## config.mk

```make
export PLATFORM = ihp-sg13g2
export DESIGN_NAME = supersaw_mux
export DESIGN_NICKNAME = d
export VERILOG_FILES = /design/src/rtl/supersaw_pkg.sv /design/src/rtl/supersaw_voice_inc.sv /design/src/rtl/supersaw_mux.sv
export SDC_FILE = /design/constraint.sdc
export NUM_CORES = 1
export LEC_CHECK = 0
export ABC_AREA = 1
export BUFFER_PORTS_ARGS = -buffer_cell sg13g2_buf_2
export CAP_MARGIN = 5
export CORE_ASPECT_RATIO = 1.4
export CORE_MARGIN = 22
export CORE_UTILIZATION = 49
export CTS_CLUSTER_DIAMETER = 40
export DETAILED_ROUTE_END_ITERATION = 7
export PLACE_DENSITY = 0.73
export SLEW_MARGIN = 10
export SYNTH_ARGS = -nofsm -noshare
export SYNTH_HDL_FRONTEND = slang
export SYNTH_SLANG_ARGS = --single-unit
```

## constraint.sdc

```tcl
create_clock -name clk -period 6.05 [get_ports clk]
set_input_delay 0 -clock clk [delete_from_list [all_inputs] [get_ports clk]]
set_output_delay 0 -clock clk [all_outputs]
set_load 0.005 [all_outputs]
```

## src/rtl/supersaw_pkg.sv

```systemverilog
// Shared types, constants and helpers for the time-multiplexed supersaw oscillator.
package supersaw_pkg;

  typedef enum logic [1:0] {
    ST_IDLE = 2'd0,
    ST_RUN  = 2'd1,
    ST_DONE = 2'd2
  } state_t;

  localparam int DETUNE_N = 32;

  // Entry 0 is zero so voice 0 stays on the undetuned reference pitch.
  localparam logic [15:0] DETUNE [DETUNE_N] = '{
    16'd0,     16'd1333,  16'd2777,  16'd3077,  16'd4577,  16'd5336,  16'd6789,  16'd7612,
    16'd8111,  16'd9043,  16'd10267, 16'd11131, 16'd12409, 16'd13177, 16'd14503, 16'd15263,
    16'd16021, 16'd17389, 16'd18233, 16'd19477, 16'd20123, 16'd21611, 16'd22307, 16'd23869,
    16'd24413, 16'd25759, 16'd26597, 16'd27883, 16'd28429, 16'd29947, 16'd30713, 16'd31991
  };

  function automatic int clog2(input int value);
    int r;
    r = 0;
    while ((1 << r) < value) r++;
    return r;
  endfunction

endpackage

```

## src/rtl/supersaw_voice_inc.sv

```systemverilog
// Combinational per-voice phase step: detuned increment added to the selected base phase.
module supersaw_voice_inc
  import supersaw_pkg::*;
#(
  parameter int ACC_W       = 32,
  parameter int PITCH_W     = 16,
  parameter int PITCH_SHIFT = 8,
  parameter int IDX_W       = 3
) (
  input  logic [ACC_W-1:0]   base,
  input  logic [PITCH_W-1:0] pitch,
  input  logic [7:0]         spread,
  input  logic [IDX_W-1:0]   index,
  output logic [ACC_W-1:0]   new_phase
);

  logic [4:0]       idx5;
  logic [15:0]      detune_inc;
  logic [ACC_W-1:0] inc;

  assign idx5 = 5'(index);

  // spread * DETUNE fits in 24 bits; the >> 8 scales full spread to roughly DETUNE itself.
  assign detune_inc = 16'(({16'd0, spread} * {8'd0, DETUNE[idx5]}) >> 8);

  assign inc       = (ACC_W'(pitch) << PITCH_SHIFT) + ACC_W'(detune_inc);
  assign new_phase = base + inc;

endmodule

```

## src/rtl/supersaw_mux.sv

```systemverilog
// Supersaw oscillator: VOICES phase accumulators share one adder, summed into one sample per tick.
module supersaw_mux
  import supersaw_pkg::*;
#(
  parameter int VOICES      = 8,
  parameter int ACC_W       = 32,
  parameter int PITCH_W     = 16,
  parameter int PITCH_SHIFT = 8,
  parameter int SAMP_W      = 13,
  parameter int OUT_W       = 16
) (
  input  logic               clk,
  input  logic               resetn,
  input  logic               sample_tick,
  input  logic [PITCH_W-1:0] pitch,
  input  logic [7:0]         spread,
  input  logic               sync,
  output logic [OUT_W-1:0]   audio_out,
  output logic               audio_valid,
  output logic               overrun,
  output state_t             state_dbg
);

  localparam int IDX_W   = clog2(VOICES);
  localparam int SUM_W   = SAMP_W + IDX_W;
  localparam int STAG_SH = ACC_W - IDX_W;

  // Handshake: sample_tick is a request with no ready; a tick outside IDLE is dropped and
  // flagged on overrun one cycle later. audio_valid is a one-cycle strobe with no backpressure.

  state_t               state, state_next;
  logic [ACC_W-1:0]     phase_q [VOICES];
  logic [IDX_W-1:0]     idx_q;
  logic [SUM_W-1:0]     acc_q;
  logic [PITCH_W-1:0]   pitch_q;
  logic [7:0]           spread_q;
  logic                 sync_q;

  logic [ACC_W-1:0]     stagger_cur;
  logic [ACC_W-1:0]     base;
  logic [ACC_W-1:0]     new_phase;
  logic [SUM_W-1:0]     acc_sum;
  logic                 last;

  assign stagger_cur = ACC_W'(idx_q) << STAG_SH;
  assign base        = sync_q ? stagger_cur : phase_q[idx_q];
  assign acc_sum     = acc_q + SUM_W'(new_phase[ACC_W-1 -: SAMP_W]);
  assign last        = (idx_q == IDX_W'(VOICES - 1));
  assign state_dbg   = state;

  supersaw_voice_inc #(
    .ACC_W       (ACC_W),
    .PITCH_W     (PITCH_W),
    .PITCH_SHIFT (PITCH_SHIFT),
    .IDX_W       (IDX_W)
  ) u_voice_inc (
    .base      (base),
    .pitch     (pitch_q),
    .spread    (spread_q),
    .index     (idx_q),
    .new_phase (new_phase)
  );

  always_comb begin
    state_next = state;
    case (state)
      ST_IDLE: if (sample_tick) state_next = ST_RUN;
      ST_RUN:  if (last)        state_next = ST_DONE;
      ST_DONE:                  state_next = ST_IDLE;
      default:                  state_next = ST_IDLE;
    endcase
  end

  always_ff @(posedge clk or negedge resetn) begin
    if (!resetn) begin
      state       <= ST_IDLE;
      idx_q       <= '0;
      acc_q       <= '0;
      pitch_q     <= '0;
      spread_q    <= '0;
      sync_q      <= 1'b0;
      audio_out   <= '0;
      audio_valid <= 1'b0;
      overrun     <= 1'b0;
      for (int i = 0; i < VOICES; i++) phase_q[i] <= ACC_W'(i) << STAG_SH;
    end else begin
      state       <= state_next;
      audio_valid <= 1'b0;
      overrun     <= sample_tick && (state != ST_IDLE);
      case (state)
        ST_IDLE: begin
          if (sample_tick) begin
            pitch_q  <= pitch;
            spread_q <= spread;
            sync_q   <= sync;
            idx_q    <= '0;
            acc_q    <= '0;
          end
        end
        ST_RUN: begin
          phase_q[idx_q] <= new_phase;
          acc_q          <= acc_sum;
          idx_q          <= idx_q + IDX_W'(1);
          // Output is loaded on entry to DONE so it is visible during the DONE cycle itself.
          if (last) begin
            audio_out   <= acc_sum[SUM_W-1 -: OUT_W];
            audio_valid <= 1'b1;
          end
        end
        default: ;
      endcase
    end
  end

endmodule

```

## ihp-sg13g2_excerpts/config.mk

```make
# Some lines of ihp-sg13g2/config.mk
# The design's config.mk overrides what is set with ?=.
export DONT_USE_CELLS += \
sg13g2_lgcp_1 \
sg13g2_sighold \
sg13g2_slgcp_1 \
sg13g2_dfrbp_2
export IO_PLACER_V ?= Metal2
export IO_PLACER_H ?= Metal3
export MIN_ROUTING_LAYER    ?= Metal2
export MAX_ROUTING_LAYER    ?= Metal5
```

## ihp-sg13g2_excerpts/tech.lef

```lef
# Some lines of ihp-sg13g2/lef/sg13g2_tech.lef
LAYER Metal1
  TYPE ROUTING ;
  DIRECTION HORIZONTAL ;
  PITCH 0.42 ;
  WIDTH 0.16 ;
END Metal1
LAYER Metal2
  TYPE ROUTING ;
  DIRECTION VERTICAL ;
  PITCH 0.48 ;
  WIDTH 0.20 ;
END Metal2
LAYER Metal3
  TYPE ROUTING ;
  DIRECTION HORIZONTAL ;
  PITCH 0.42 ;
  WIDTH 0.20 ;
END Metal3
LAYER Metal4
  TYPE ROUTING ;
  DIRECTION VERTICAL ;
  PITCH 0.48 ;
  WIDTH 0.20 ;
END Metal4
LAYER Metal5
  TYPE ROUTING ;
  DIRECTION HORIZONTAL ;
  PITCH 0.42 ;
  WIDTH 0.20 ;
END Metal5
# Some lines of ihp-sg13g2/lef/sg13g2_stdcell.lef
SITE CoreSite
  CLASS CORE ;
  SIZE 0.48 BY 3.78 ;
END CoreSite
```

## ihp-sg13g2_excerpts/setRC.tcl

```tcl
# Some lines of ihp-sg13g2/setRC.tcl
# kohm/um and pF/um, for estimates until the routed wires are extracted.
set_layer_rc -layer Metal2 -resistance 2.53519E-03 -capacitance 1.69121E-04
set_layer_rc -layer Metal3 -resistance 1.54329E-03 -capacitance 1.82832E-04
set_layer_rc -layer Metal4 -resistance 6.31424E-04 -capacitance 1.66454E-04
set_layer_rc -layer Metal5 -resistance 6.84051E-04 -capacitance 8.57431E-05
set_wire_rc -signal -resistance 2.07259E-03 -capacitance 1.73072E-04
set_wire_rc -clock -resistance 2.48603E-03 -capacitance 1.44812E-04
```

## ihp-sg13g2_excerpts/cells.lib

```liberty
/* Excerpt of the cell library that the flow read, with its values unchanged. It holds, for a
   selection of cell families, the type with the most instances after synthesis of the first run. It
   also covers part of the worst setup path after layout of the first run. Delay tables are given
   for some arcs of that path. Of an arc's conditions, only those that set its delay on the path are
   kept. Further tables are examples, with their first few index points only. Everything else is
   left out. */
/* ihp-sg13g2/lib/sg13g2_stdcell_typ_1p20V_25C.lib */
library (sg13g2_stdcell_typ_1p20V_25C) {
  delay_model : table_lookup;
  capacitive_load_unit (1,pf);
  leakage_power_unit : "1pW";
  time_unit : "1ns";
  voltage_unit : "1V";
  input_threshold_pct_fall : 50;
  input_threshold_pct_rise : 50;
  nom_temperature : 25;
  nom_voltage : 1.2;
  output_threshold_pct_fall : 50;
  output_threshold_pct_rise : 50;
  slew_lower_threshold_pct_fall : 20;
  slew_lower_threshold_pct_rise : 20;
  slew_upper_threshold_pct_fall : 80;
  slew_upper_threshold_pct_rise : 80;
  operating_conditions (sg13g2_stdcell_typ_1p20V_25C) {
    process : 1;
    temperature : 25;
    voltage : 1.2;
  }
  lu_table_template (TIMING_DELAY_7x7ds1) {
    variable_1 : input_net_transition;
    variable_2 : total_output_net_capacitance;
  }
  power_lut_template (passive_POWER_7x1ds1) {
    variable_1 : input_transition_time;
  }
  cell (sg13g2_a21oi_1) {
    area : 9.072;
    cell_leakage_power : 114.477;
    pin (Y) {
      direction : "output";
      function : "!((A1*A2)+B1)";
      max_capacitance : 0.3;
    }
    pin (A1) {
      direction : "input";
      capacitance : 0.00301392;
    }
    pin (A2) {
      direction : "input";
      capacitance : 0.00304949;
    }
    pin (B1) {
      direction : "input";
      capacitance : 0.00287829;
    }
  }
  cell (sg13g2_buf_1) {
    area : 7.2576;
    cell_leakage_power : 110.317;
    pin (X) {
      direction : "output";
      function : "A";
      max_capacitance : 0.3;
    }
    pin (A) {
      direction : "input";
      capacitance : 0.00226339;
    }
  }
  cell (sg13g2_dfrbpq_1) {
    area : 48.9888;
    cell_leakage_power : 510.516;
    pin (Q) {
      direction : "output";
      function : "IQ";
      max_capacitance : 0.3;
    }
    pin (CLK) {
      direction : "input";
      capacitance : 0.00276968;
      internal_power () {
        rise_power (passive_POWER_7x1ds1) {
          index_1 ("0.0186, 0.0966, 0.174");
          values ( \
            "0.0110468, 0.0106605, 0.0106869" \
          );
        }
      }
    }
    pin (D) {
      direction : "input";
      capacitance : 0.00141962;
    }
    pin (RESET_B) {
      direction : "input";
      capacitance : 0.00508666;
    }
    ff (IQ,IQN) {
      clear : "RESET_B'";
      clocked_on : "CLK";
      next_state : "D";
    }
  }
  cell (sg13g2_nand2_1) {
    area : 7.2576;
    cell_leakage_power : 81.2456;
    pin (Y) {
      direction : "output";
      function : "!(A*B)";
      max_capacitance : 0.3;
      timing () {
        related_pin : "A";
        timing_sense : negative_unate;
        timing_type : combinational;
        cell_rise (TIMING_DELAY_7x7ds1) {
          index_1 ("0.0186, 0.0966, 0.174, 0.3294, 0.6408, 1.263, 2.5074");
          index_2 ("0.001, 0.0234, 0.039, 0.0648, 0.108, 0.18, 0.3");
          values ( \
            "0.022718, 0.0868603, 0.130096, 0.20142, 0.320847, 0.520133, 0.85146", \
            "0.0437056, 0.129513, 0.174291, 0.246105, 0.365471, 0.565524, 0.89649", \
            "0.0541793, 0.163308, 0.213434, 0.287968, 0.407899, 0.606988, 0.938816", \
            "0.0673349, 0.215685, 0.278617, 0.36541, 0.493274, 0.695091, 1.0268", \
            "0.0822709, 0.29173, 0.37664, 0.49014, 0.644312, 0.865312, 1.20561", \
            "0.0964593, 0.388683, 0.511224, 0.665425, 0.871485, 1.1448, 1.53076", \
            "0.10454, 0.507495, 0.681373, 0.905076, 1.19194, 1.56387, 2.05647" \
          );
        }
      }
    }
    pin (A) {
      direction : "input";
      capacitance : 0.00288593;
    }
    pin (B) {
      direction : "input";
      capacitance : 0.00297812;
    }
  }
  cell (sg13g2_nor2_1) {
    area : 7.2576;
    cell_leakage_power : 82.9235;
    pin (Y) {
      direction : "output";
      function : "!(A+B)";
      max_capacitance : 0.3;
    }
    pin (A) {
      direction : "input";
      capacitance : 0.00304068;
    }
    pin (B) {
      direction : "input";
      capacitance : 0.00291906;
    }
  }
  cell (sg13g2_nor2_2) {
    area : 10.8864;
    pin (Y) {
      direction : "output";
      function : "!(A+B)";
      max_capacitance : 0.3;
      timing () {
        related_pin : "B";
        timing_sense : negative_unate;
        timing_type : combinational;
        cell_rise (TIMING_DELAY_7x7ds1) {
          index_1 ("0.0186, 0.0966, 0.174, 0.3294, 0.6408, 1.263, 2.5074");
          index_2 ("0.001, 0.0234, 0.039, 0.0648, 0.108, 0.18, 0.3");
          values ( \
            "0.0310609, 0.0993172, 0.144975, 0.219761, 0.344584, 0.552478, 0.899323", \
            "0.0515849, 0.133242, 0.179925, 0.255235, 0.380412, 0.588677, 0.935714", \
            "0.062146, 0.161613, 0.212425, 0.289809, 0.415365, 0.623506, 0.970105", \
            "0.0767924, 0.204997, 0.266687, 0.354271, 0.486423, 0.696637, 1.04305", \
            "0.0960221, 0.26652, 0.346924, 0.456857, 0.612191, 0.839146, 1.19266", \
            "0.121341, 0.34647, 0.454533, 0.599503, 0.797765, 1.07213, 1.46405", \
            "0.153764, 0.45101, 0.594452, 0.790402, 1.05603, 1.41106, 1.90204" \
          );
        }
      }
    }
    pin (A) {
      direction : "input";
      capacitance : 0.00580332;
    }
    pin (B) {
      direction : "input";
      capacitance : 0.00560432;
    }
  }
  cell (sg13g2_xnor2_1) {
    area : 14.5152;
    pin (Y) {
      direction : "output";
      function : "!(A^B)";
      max_capacitance : 0.3;
      timing () {
        related_pin : "A";
        timing_sense : positive_unate;
        timing_type : combinational;
        when : "B";
        cell_fall (TIMING_DELAY_7x7ds1) {
          index_1 ("0.0186, 0.0966, 0.174, 0.3294, 0.6408, 1.263, 2.5074");
          index_2 ("0.001, 0.0234, 0.039, 0.0648, 0.108, 0.18, 0.3");
          values ( \
            "0.071193, 0.16795, 0.232227, 0.338121, 0.51493, 0.809684, 1.30039", \
            "0.106734, 0.203694, 0.26812, 0.374088, 0.551458, 0.84564, 1.33683", \
            "0.130174, 0.227612, 0.291968, 0.397946, 0.575111, 0.869976, 1.36067", \
            "0.163839, 0.262362, 0.326809, 0.43271, 0.609731, 0.904456, 1.39557", \
            "0.210486, 0.31224, 0.376005, 0.482153, 0.658833, 0.953468, 1.44452", \
            "0.269102, 0.378545, 0.442499, 0.54727, 0.723865, 1.01858, 1.50942", \
            "0.341313, 0.465667, 0.529794, 0.635591, 0.811128, 1.10565, 1.59615" \
          );
        }
      }
    }
    pin (A) {
      direction : "input";
      capacitance : 0.00562179;
    }
    pin (B) {
      direction : "input";
      capacitance : 0.00508831;
    }
  }
}
```

### Use of the excerpt's cells after synthesis of the first run

Instances and area:

| cell type | count | total area (um^2) |
|---|---|---|
| a21oi_1 | 344 | 3,120.8 |
| nor2_1 | 338 | 2,453.1 |
| dfrbpq_1 | 320 | 15,676.4 |
| nand2_1 | 276 | 2,003.1 |
| buf_1 | 128 | 929.0 |
| xnor2_1 | 113 | 1,640.2 |
| nor2_2 | 17 | 185.1 |
| other types (27) | 750 | 7,734.6 |
| total | 2,286 | 33,742.2 |

### Cell delays on the worst setup path of the routed design of the first run

With extracted wires. A load is pins plus wire; the timer also models wire resistance, so a delay can differ from the table's value at that load.

| launch | value |
|---|---|
| kind | flip-flop to flip-flop |
| clock arrival at the launching flip-flop | 0.2782 ns |

Arcs:

| cell type | arc | edges | wire delay to the input (ns) | input transition (ns) | load capacitance (pF) | arc delay (ns) |
|---|---|---|---|---|---|---|
| dfrbpq_2 | CLK->Q | rise->rise | 0.0000 | 0.0231 | 0.0429 | 0.2349 |
| inv_4 | A->Y | rise->fall | 0.0005 | 0.0967 | 0.0132 | 0.0432 |
| nor2_2 | B->Y | fall->rise | 0.0001 | 0.0284 | 0.0103 | 0.0627 |
| buf_8 | A->X | rise->rise | 0.0002 | 0.0634 | 0.0434 | 0.0940 |
| nand2_2 | A->Y | rise->fall | 0.0010 | 0.0354 | 0.0130 | 0.0598 |
| nand2_2 | A->Y | fall->rise | 0.0002 | 0.0572 | 0.0161 | 0.0553 |
| nand3_1 | A->Y | rise->fall | 0.0002 | 0.0559 | 0.0084 | 0.1028 |
| buf_1 | A->X | fall->fall | 0.0001 | 0.1053 | 0.0085 | 0.1068 |
| nor2b_1 | B_N->Y | fall->fall | 0.0001 | 0.0375 | 0.0093 | 0.0870 |
| xnor2_1 | B->Y | fall->rise | 0.0001 | 0.0538 | 0.0220 | 0.1879 |
| nand2_2 | A->Y | rise->fall | 0.0005 | 0.2092 | 0.0071 | 0.0848 |
| nor2b_2 | B_N->Y | fall->fall | 0.0000 | 0.0624 | 0.0056 | 0.0968 |
| (+33 left out) | -- | -- | -- | -- | -- | -- |
| nand3b_1 | B->Y | rise->fall | 0.0001 | 0.0847 | 0.0188 | 0.1915 |
| xnor2_1 | A->Y | fall->fall | 0.0003 | 0.1787 | 0.0197 | 0.2125 |
| nand2_2 | B->Y | fall->rise | 0.0002 | 0.1503 | 0.0112 | 0.0796 |
| nor2b_2 | B_N->Y | rise->rise | 0.0000 | 0.0576 | 0.0103 | 0.1252 |
| nand3_1 | A->Y | rise->fall | 0.0000 | 0.0657 | 0.0161 | 0.1559 |
| nand2_2 | A->Y | fall->rise | 0.0003 | 0.1551 | 0.0074 | 0.0610 |
| nand3_1 | A->Y | rise->fall | 0.0001 | 0.0486 | 0.0101 | 0.1106 |
| nand2_2 | A->Y | fall->rise | 0.0001 | 0.1078 | 0.0155 | 0.0700 |
| nand3_1 | A->Y | rise->fall | 0.0001 | 0.0553 | 0.0152 | 0.1454 |
| nand2b_2 | B->Y | fall->rise | 0.0002 | 0.1465 | 0.0102 | 0.0658 |
| nand3_1 | A->Y | rise->fall | 0.0001 | 0.0518 | 0.0051 | 0.0806 |
| nand2_1 | A->Y | fall->rise | 0.0001 | 0.1042 | 0.0028 | 0.0518 |

| at the end point | value |
|---|---|
| arrival | 6.4956 ns |
| data required time | 6.2110 ns |
| setup slack | -0.2846 ns |

==> out/results.txt, run 1 <==
Number of global-route vias before repair -> 16900
Worst-path clk slew -> 20 ps
Overall routing resource usage -> 9.68%
# H-tree levels -> 3
Crit-path max cell delay -> 230 ps
Metal2 global-route usage -> 25.9%
Fin crit period -> 6330 ps
Post-synthesis cell type count -> 34
Net count, final -> 2763
Hold Vio Cnt, Final -> 0
Port Buffers -> 47
Area growth from synthesis to layout -> 20.9%
Gpl congestion -> 0.497
Most frequent cells in the layout -> 431 x buf_1, 323 x nor2_1, 321 x a21oi_1
Worst R2R End -> acc_q[14]$_DFFE_PN0P_
Core Box Area -> 0.0678 mm^2
GRT Metal4 Usage -> 0.209%
Worst skew pair latency -> 280 ps
Routed Metal3 length -> 27800 um
HPWL after detailed placement -> 51300 um
Final WS setup -> -285 ps
Chip height -> 355 um
Drt total wl -> 70700 um
Area occupied by registers -> 0.0157 mm^2
Clock Path Buffers -> 3
Crit share post-route -> 105%
Min-delay src -> spread[6]
Cts bufs inserted -> 60
DR vias -> 17600
Metal3 usage -> 13.8%
Syn Inst Count -> 2286
Slew Limit Fails -> 0
First DRT Iteration DRCs -> 1221
Hold Crit Depth -> 4
Yosys warnings -> 1
IO Pins -> 48
CP max stage cell -> dfrbpq_2
Worst R2R Setup Slack -> -280 ps
Critical path arrival -> 6500 ps
Vias per cell -> 6.35
Ant. Diodes -> 0
Row cnt -> 81
Die footprint -> 0.0942 mm^2
Fin area -> 0.0408 mm^2
Commonest non-fill, non-tap cell in the layout -> buf_1
Share of cells above drive strength 1 -> 13.7%
Metal2 Wirelength -> 38700 um
Reg2reg start -> idx_q[1]$_DFFE_PN0P_
First-pass GRT wire length -> 111000 um
WL Metal4 -> 4210 um
Worst r2r path cells -> 56
Multi-input gate area -> 0.0162 mm^2
#FFs+latches synth -> 320
Dpl ws -> -343 ps
Setup TNS -> -2350 ps
Antenna violations before repair -> 0
Most used cell along the critical path -> nand3_1
CTS Sinks -> 320
Placed inst area -> 0.0349 mm^2
Final ANT Viol Nets -> 0
CP required -> 6210 ps
Max-fanout violation count -> 0
# DRC -> 0
FILL cells -> 3408
Congestion Overflow GR -> 0
Cell Area, Synth -> 0.0337 mm^2
DRT Pass-1 Iters -> 4
Max-Cap Viols -> 0
Critical path capture point type -> register
Die Width -> 266 um
Outcome -> finished with violations
Endpoints failing setup -> 12
Mapped Avg Cell Area -> 14.8 um^2
CTS Root Cell -> buf_16
CTS tree -> done
Setup crit start kind -> register
Clock Skew -> 7.30 ps
FMAX -> 158 MHz
Headroom to the max-slew limit -> 71.3%
Number of well taps -> 0
GRT busiest layer -> Metal2
Post-synthesis sequential area ratio -> 46.5%
Worst-Margin Slew -> 720 ps
Hold endpoint -> spread_q[6]$_DFFE_PN0P_
Setup CP Type -> reg -> reg
Failing checks -> setup timing
RSZ-0062 raised after global routing -> true
Hold WC Path Type -> in -> reg
DR WL/cell -> 25.5 um
Initial core utilization -> 49.8%
Crit Path Max Fanout -> 7
Largest net degree at the start of global routing -> 9
Syn Nets -> 2314
==> timing repair <==
item,in CTS,in global routing
pin swaps,66,72
hold endpoints to repair,29,0
setup buffers,139,55
hold buffers,30,0
resized for setup,51,95
setup endpoints to repair,28,97
cloned,0,0
==> sequential cells by signal, indices dropped and copies added, names as in the netlist <==
signal,flops
phase_q,256
audio_out,16
audio_valid,1
pitch_q,16
idx_q,3
overrun,1
acc_q,16
spread_q,8
state_dbg,2
sync_q,1
==> routing by layer <==
layer	vias to the layer above	part of all wire (%)
Metal5	-	0.034
Metal4	6	5.9
Metal3	651	39
Metal2	8175	55
Metal1	8756	-
==> synthesized netlist by cell type <==
cell / number / area share (%)
nor2_2: 17 / 0.55
xor2_1: 49 / 2.1
xnor2_1: 113 / 4.9
inv_1: 121 / 2.0
nor3_2: 1 / 0.048
inv_2: 12 / 0.26
a21oi_1: 344 / 9.2
or2_1: 21 / 0.56
nand2b_1: 34 / 0.91
o21ai_1: 47 / 1.3
nand3b_1: 6 / 0.23
a221oi_1: 2 / 0.086
nor2b_2: 6 / 0.23
inv_8: 1 / 0.054
a21oi_2: 5 / 0.22
nand3_1: 88 / 2.4
a22oi_1: 149 / 4.8
buf_4: 11 / 0.47
buf_8: 9 / 0.63
buf_1: 128 / 2.8
mux2_1: 42 / 2.3
nand2b_2: 7 / 0.30
buf_2: 12 / 0.32
a21o_1: 4 / 0.15
nor2b_1: 49 / 1.3
nor3_1: 3 / 0.081
and2_1: 14 / 0.38
dfrbpq_1: 320 / 46
nand4_1: 3 / 0.097
nand2_1: 276 / 5.9
nand2_2: 51 / 1.6
nor2_1: 338 / 7.3
buf_16: 1 / 0.13
inv_4: 2 / 0.065
==> worst max-delay path by stage <==
stage | from | depth (start not counted) | slack [ps] | to
2_1_floorplan | idx_q[0]$_DFFE_PN0P_ | 58 | 580 | acc_q[15]$_DFFE_PN0P_
3_3_place_gp | idx_q[1]$_DFFE_PN0P_ | 67 | -50 | acc_q[15]$_DFFE_PN0P_
3_5_place_dp | idx_q[1]$_DFFE_PN0P_ | 66 | -340 | acc_q[15]$_DFFE_PN0P_
4_1_cts | idx_q[1]$_DFFE_PN0P_ | 54 | -50 | acc_q[15]$_DFFE_PN0P_
5_1_grt | idx_q[1]$_DFFE_PN0P_ | 57 | -870 | acc_q[15]$_DFFE_PN0P_
6_report | idx_q[1]$_DFFE_PN0P_ | 56 | -280 | acc_q[14]$_DFFE_PN0P_
==> through the flow <==
stage,hold slack (ps),std cells,utilization [%]
6_report,261,2770,60.2
5_1_grt,223,2770,60.2
4_1_cts,224,2730,59.2
3_5_place_dp,178,2465,51.5
3_3_place_gp,176,2465,51.5
2_1_floorplan,97.0,2286,-
==> layout make-up <==
cell class / instances / area share, %
inverters: 136 / 2.00
multi-input cells: 1669 / 39.7
clock buffers: 75 / 8.12
flip-flops and latches: 320 / 38.4
clock inverters: 22 / 0.391
repair buffers: 548 / 11.4
==> worst max-delay path, delay by kind of cell (launching register included) <==
kind	cells	cell delay, ps
simple gates	38	3670
compound gates	3	290
buf+inv	5	420
xor+xnor	10	1570
flops	1	230
==> cells by family after synthesis <==
logic type	Yosys count	synth area share [%]
buffers and inverters	297	6.64
muxes	42	2.26
DFF	320	46.5
AOI/OAI and AO/OA	551	15.8
and+or+nand+nor	914	21.9
xor gates and xnor gates	162	6.97
Power of run 1 is left out: the tool's default activity adds up to more than one toggle a clock period on the data nets, which glitch-free logic cannot reach.
==> run 2, diff against run 1 <==
--- a/config.mk
+++ b/config.mk
@@ -18,3 +18,4 @@
 export SYNTH_ARGS = -nofsm -noshare
 export SYNTH_HDL_FRONTEND = slang
 export SYNTH_SLANG_ARGS = --single-unit
+export TNS_END_PERCENT = 50
==> out/results.txt, run 2 (synthesis results as in run 1) <==
Overall routing resource usage -> 9.68% (unchanged)
Fin crit period -> 6310 ps (-28.8 ps)
Largest net degree at the start of global routing -> 9 (unchanged)
IO Pins -> 48 (unchanged)
CTS Sinks -> 320 (unchanged)
Biggest register -> phase_q
FMAX -> 159 MHz (+0.46%)
Worst skew pair latency -> 280 ps (about the same)
Setup crit start kind -> register
Slew Limit Fails -> 0 (unchanged)
Max-Cap Viols -> 0 (unchanged)
# H-tree levels -> 3 (unchanged)
Max-fanout violation count -> 0 (unchanged)
Share of cells above drive strength 1 -> 13.7% (about the same)
Buffer and inverter count on the worst path -> 4 (-1)
Multi-input gate area -> 0.0162 mm^2 (about the same)
DR WL/cell -> 25.6 um (+0.10%)
Row cnt -> 81 (unchanged)
CP required -> 6210 ps (about the same)
Outcome -> finished with violations
Number of global-route vias before repair -> 16900 (unchanged)
Area growth from synthesis to layout -> 21.0% (about the same)
Metal2 Wirelength -> 38800 um (+0.30%)
Drt total wl -> 70800 um (+0.14%)
Routed Metal3 length -> 27700 um (-0.38%)
Core Box Area -> 0.0678 mm^2 (unchanged)
Worst-Margin Slew -> 677 ps (-43.7 ps)
Dpl ws -> -343 ps (unchanged)
Antenna violations before repair -> 0 (unchanged)
Vias per cell -> 6.36 (+0.13%)
Number of well taps -> 0 (unchanged)
Crit-path max cell delay -> 240 ps (about the same)
Endpoints failing setup -> 12 (unchanged)
Final ANT Viol Nets -> 0 (unchanged)
RSZ-0062 raised after global routing -> true
First DRT Iteration DRCs -> 1242 (+1.7%)
Die footprint -> 0.0942 mm^2 (unchanged)
Crit share post-route -> 104% (-0.48 points)
Commonest non-fill, non-tap cell in the layout -> buf_1
Crit Path Max Fanout -> 7 (unchanged)
Hold Vio Cnt, Final -> 0 (unchanged)
Initial core utilization -> 49.8% (unchanged)
Clock Path Buffers -> 3 (unchanged)
CTS Root Cell -> buf_16
Gpl congestion -> 0.497 (unchanged)
Cts bufs inserted -> 60 (unchanged)
CTS tree -> done
HPWL after detailed placement -> 51300 um (unchanged)
Headroom to the max-slew limit -> 73.0% (+1.7 points)
Chip height -> 355 um (unchanged)
Net count, final -> 2764 (+0.036%)
Final WS setup -> -256 ps (+28.8 ps)
Critical path arrival -> 6470 ps (-30 ps)
CP max stage cell -> dfrbpq_2
Clock Skew -> 7.72 ps (+0.422 ps)
Hold WC Path Type -> in -> reg
Max FFs per register -> 256 (unchanged)
Die Width -> 266 um (unchanged)
Setup CP Type -> reg -> reg
Ant. Diodes -> 0 (unchanged)
FILL cells -> 3410 (+0.059%)
Area occupied by registers -> 0.0157 mm^2 (unchanged)
Failing checks -> setup timing
Hold Worst Slack -> 261 ps (-0.275 ps)
DR vias -> 17600 (+0.17%)
# DRC -> 0 (unchanged)
Critical path capture point type -> register
Port Buffers -> 47 (unchanged)
Most used cell along the critical path -> nand3_1
Congestion Overflow GR -> 0 (unchanged)
Hold Crit Depth -> 4 (unchanged)
Worst r2r path cells -> 54 (-3.6%)
First-pass GRT wire length -> 111000 um (unchanged)
CP Depth -> 54 (-3.6%)
Top Family by Delay on Critical Path -> simple AND/OR/NAND/NOR gates
Most frequent cells in the layout -> 430 x buf_1, 324 x nor2_1, 321 x a21oi_1
WL Metal4 -> 4280 um (+1.9%)
DRT Pass-1 Iters -> 5 (+1)
Worst-path clk slew -> 20 ps (about the same)
-- run 2: stage by stage --
stage / utilization [%] / cells / cell area, um^2 / setup TNS [ps]
6_report: 60.3 / 2771 / 40800 / -2560
2_1_floorplan: - / 2286 / 33700 / 0
4_1_cts: 59.2 / 2730 / 40100 / -174
3_3_place_gp: 51.5 / 2465 / 34900 / -172
5_1_grt: 60.3 / 2771 / 40800 / -24640
3_5_place_dp: 51.5 / 2465 / 34900 / -3400
-- run 2: final cells by class --
cell class | count | area share (%)
clock buffers | 75 | 8.12
inverters | 136 | 2.00
flip-flops and latches | 320 | 38.4
clock inverters | 22 | 0.391
repair buffers | 549 | 11.4
multi-input cells | 1669 | 39.7
-- run 2: tightest hold or removal path: cells and delay by family --
family	cells	cell delay (ps)
AND/OR/NAND/NOR	1	30
AO/OA/AOI/OAI	1	30
buffers and inverters	2	410
-- run 2: what timing repair did --
item	CTS	global route
setup buffers	139	54
pin swaps	66	72
hold endpoints to repair	29	0
hold buffers	30	0
endpoints found under the setup margin	28	97
gates resized for setup	51	97
-- run 2: final timing paths --
kind,slack (ps),startpoint,to
setup / recovery,-260,idx_q[1]$_DFFE_PN0P_,acc_q[14]$_DFFE_PN0P_
hold / removal,260,spread[6],spread_q[6]$_DFFE_PN0P_
setup reg to reg,-260,idx_q[1]$_DFFE_PN0P_,acc_q[14]$_DFFE_PN0P_
hold reg to reg,290,acc_q[7]$_DFFE_PN0P_,acc_q[7]$_DFFE_PN0P_
max in group asynchronous,3980,resetn,phase_q[11]$_DFFE_PN0P_
min in group asynchronous,320,resetn,acc_q[10]$_DFFE_PN0P_
-- run 2: per-layer routing --
metal	global-route usage [%]	share of wire, %	up-vias
Metal5	0	0.048	-
Metal4	0.209	6.0	10
Metal3	13.8	39	666
Metal2	25.9	55	8187
Metal1	-	-	8755
Power of run 2 is left out for the same reason.
==> run 3, diff against run 2 <==
--- a/config.mk
+++ b/config.mk
@@ -8,7 +8,7 @@
 export ABC_AREA = 1
 export BUFFER_PORTS_ARGS = -buffer_cell sg13g2_buf_2
 export CAP_MARGIN = 5
-export CORE_ASPECT_RATIO = 1.4
+export CORE_ASPECT_RATIO = 0.9
 export CORE_MARGIN = 22
 export CORE_UTILIZATION = 49
 export CTS_CLUSTER_DIAMETER = 40
==> out/results.txt, run 3 (synthesis results as in run 1) <==
Outcome -> finished with violations
Failing checks -> fanout limit, setup timing
Critical path capture point type -> register
Max-Cap Viols -> 0 (unchanged)
Hold Worst Slack -> 149 ps (-112 ps)
Biggest register -> phase_q
Vias per cell -> 6.24 (-1.8%)
HPWL after detailed placement -> 52000 um (+1.2%)
Number of global-route vias before repair -> 17100 (+1.2%)
Clock Skew -> 9.47 ps (+1.75 ps)
FMAX -> 152 MHz (-3.9%)
# H-tree levels -> 4 (+1)
DR WL/cell -> 26.1 um (+2.0%)
Hold Vio Cnt, Final -> 0 (unchanged)
IO Pins -> 48 (unchanged)
DR vias -> 17000 (-3.3%)
Headroom to the max-slew limit -> 78.9% (+5.9 points)
Crit-path max cell delay -> 230 ps (about the same)
CTS tree -> done
Max FFs per register -> 256 (unchanged)
Worst-path clk slew -> 20 ps (about the same)
RSZ-0062 raised after global routing -> true
Congestion Overflow GR -> 0 (unchanged)
Drt total wl -> 71200 um (+0.50%)
First-pass GRT wire length -> 111000 um (+0.33%)
Worst skew pair latency -> 390 ps (+110 ps)
Hold Crit Depth -> 4 (unchanged)
CTS Root Cell -> buf_8
Antenna violations before repair -> 0 (unchanged)
DRT Pass-1 Iters -> 5 (unchanged)
Fin crit period -> 6560 ps (+255 ps)
Row cnt -> 65 (-20%)
Clock Path Buffers -> 3 (unchanged)
Reg2reg start -> idx_q[1]$_DFFE_PN0P_
Core Box Area -> 0.0679 mm^2 (+0.27%)
Overall routing resource usage -> 9.65% (-0.033 points)
Commonest non-fill, non-tap cell in the layout -> buf_1
Area growth from synthesis to layout -> 21.5%
Crit share post-route -> 108% (+4.2 points)
Cts bufs inserted -> 75 (+25%)
Crit Path Max Fanout -> 8 (+1)
Setup crit start kind -> register
Share of cells above drive strength 1 -> 14.2% (+0.54 points)
Worst r2r path cells -> 76 (+41%)
Hold WC Path Type -> in -> reg
Slew Limit Fails -> 0 (unchanged)
Ant. Diodes -> 0 (unchanged)
Port Buffers -> 47 (unchanged)
First DRT Iteration DRCs -> 880 (-29%)
Die Width -> 321 um (+21%)
Max-fanout violation count -> 1 (+1)
Setup crit start -> idx_q[1]$_DFFE_PN0P_
Gpl congestion -> 0.497 (about the same)
CTS Sinks -> 320 (unchanged)
Largest net degree at the start of global routing -> 17 (+8)
Net count, final -> 2714 (-1.8%)
Initial core utilization -> 49.7% (-0.13 points)
# DRC -> 0 (unchanged)
Number of well taps -> 0 (unchanged)
Worst-Margin Slew -> 529 ps (-148 ps)
Most used cell along the critical path -> buf_1
Chip height -> 293 um (-17%)
Die footprint -> 0.0939 mm^2 (-0.31%)
Most frequent cells in the layout -> 372 x buf_1, 331 x nor2_1, 317 x dfrbpq_1
Setup CP Type -> reg -> reg
CP max stage cell -> dfrbpq_2
Final WS setup -> -511 ps (-255 ps)
Min-delay src -> spread[0]
Endpoints failing setup -> 24 (+12)
Critical path arrival -> 6810 ps (+340 ps)
CP required -> 6300 ps (+90 ps)
Final ANT Viol Nets -> 0 (unchanged)
-- run 3: cell count changes in the layout (fill, tap and decap cells not counted), moves of 4 or more --
cell / delta
a21oi_2: +12
buf_1: -58
nand2_1: +12
nor2_1: +7
nor2b_1: -4
nor2_2: -7
a21oi_1: -12
inv_1: +5
nand2_2: -12
nor2b_2: +4
buf_16: +13
-- run 3: layer usage --
layer,vias to the layer above,share of wire [%],global-route usage (%),routed length [um]
Metal2,7955,52,23.5,37000
Metal1,8656,-,-,-
Metal5,-,0.070,0,50
Metal3,425,44,15.6,31200
Metal4,4,4.1,0.365,2890
-- run 3: final timing paths --
path                                             end  slack, ps
min in group asynchronous  audio_out[12]$_DFFE_PN0P_        360
min                          spread_q[0]$_DFFE_PN0P_        150
min reg2reg                     acc_q[7]$_DFFE_PN0P_        290
max                         phase_q[110]$_DFFE_PN0P_       -510
max reg2reg                 phase_q[110]$_DFFE_PN0P_       -510
max in group asynchronous   phase_q[195]$_DFFE_PN0P_       4250
-- run 3: critical path: cells and delay by family, from the launching register on --
kind	cells	cell delay [ps]
simple gates	23	1800
xor+xnor	7	940
buf+inv	42	2920
compound gates	4	530
flops	1	230
-- run 3: timing repair --
action,4_1_cts,5_1_grt
setup endpoints to repair,32,88
hold buffers,27,0
pin swaps,30,70
gates cloned,0,0
gates resized for setup,21,117
setup buffers,66,78
hold endpoints to repair,37,0
-- run 3: stage by stage --
stage	worst slack, ps	utilization [%]	setup TNS (ps)	area, um^2	cells
global placement	-13.2	51.3	-18.5	34900	2460
CTS	-104	58.9	-702	40000	2673
detailed placement	-370	51.3	-5330	34900	2460
finish	-511	60.4	-7580	41000	2729
global route	-1020	60.4	-33370	41000	2729
floorplan	581	-	0	33700	2286
-- run 3: final cells by class --
type | count | area [um^2]
clock buffers | 91 | 3950
clock inverters | 29 | 214
fillers | 3404 | 26900
inverters | 136 | 827
multi-input cells | 1669 | 16200
flip-flops and latches | 320 | 15700
repair buffers | 484 | 4130
Power of run 3 is left out for the same reason.
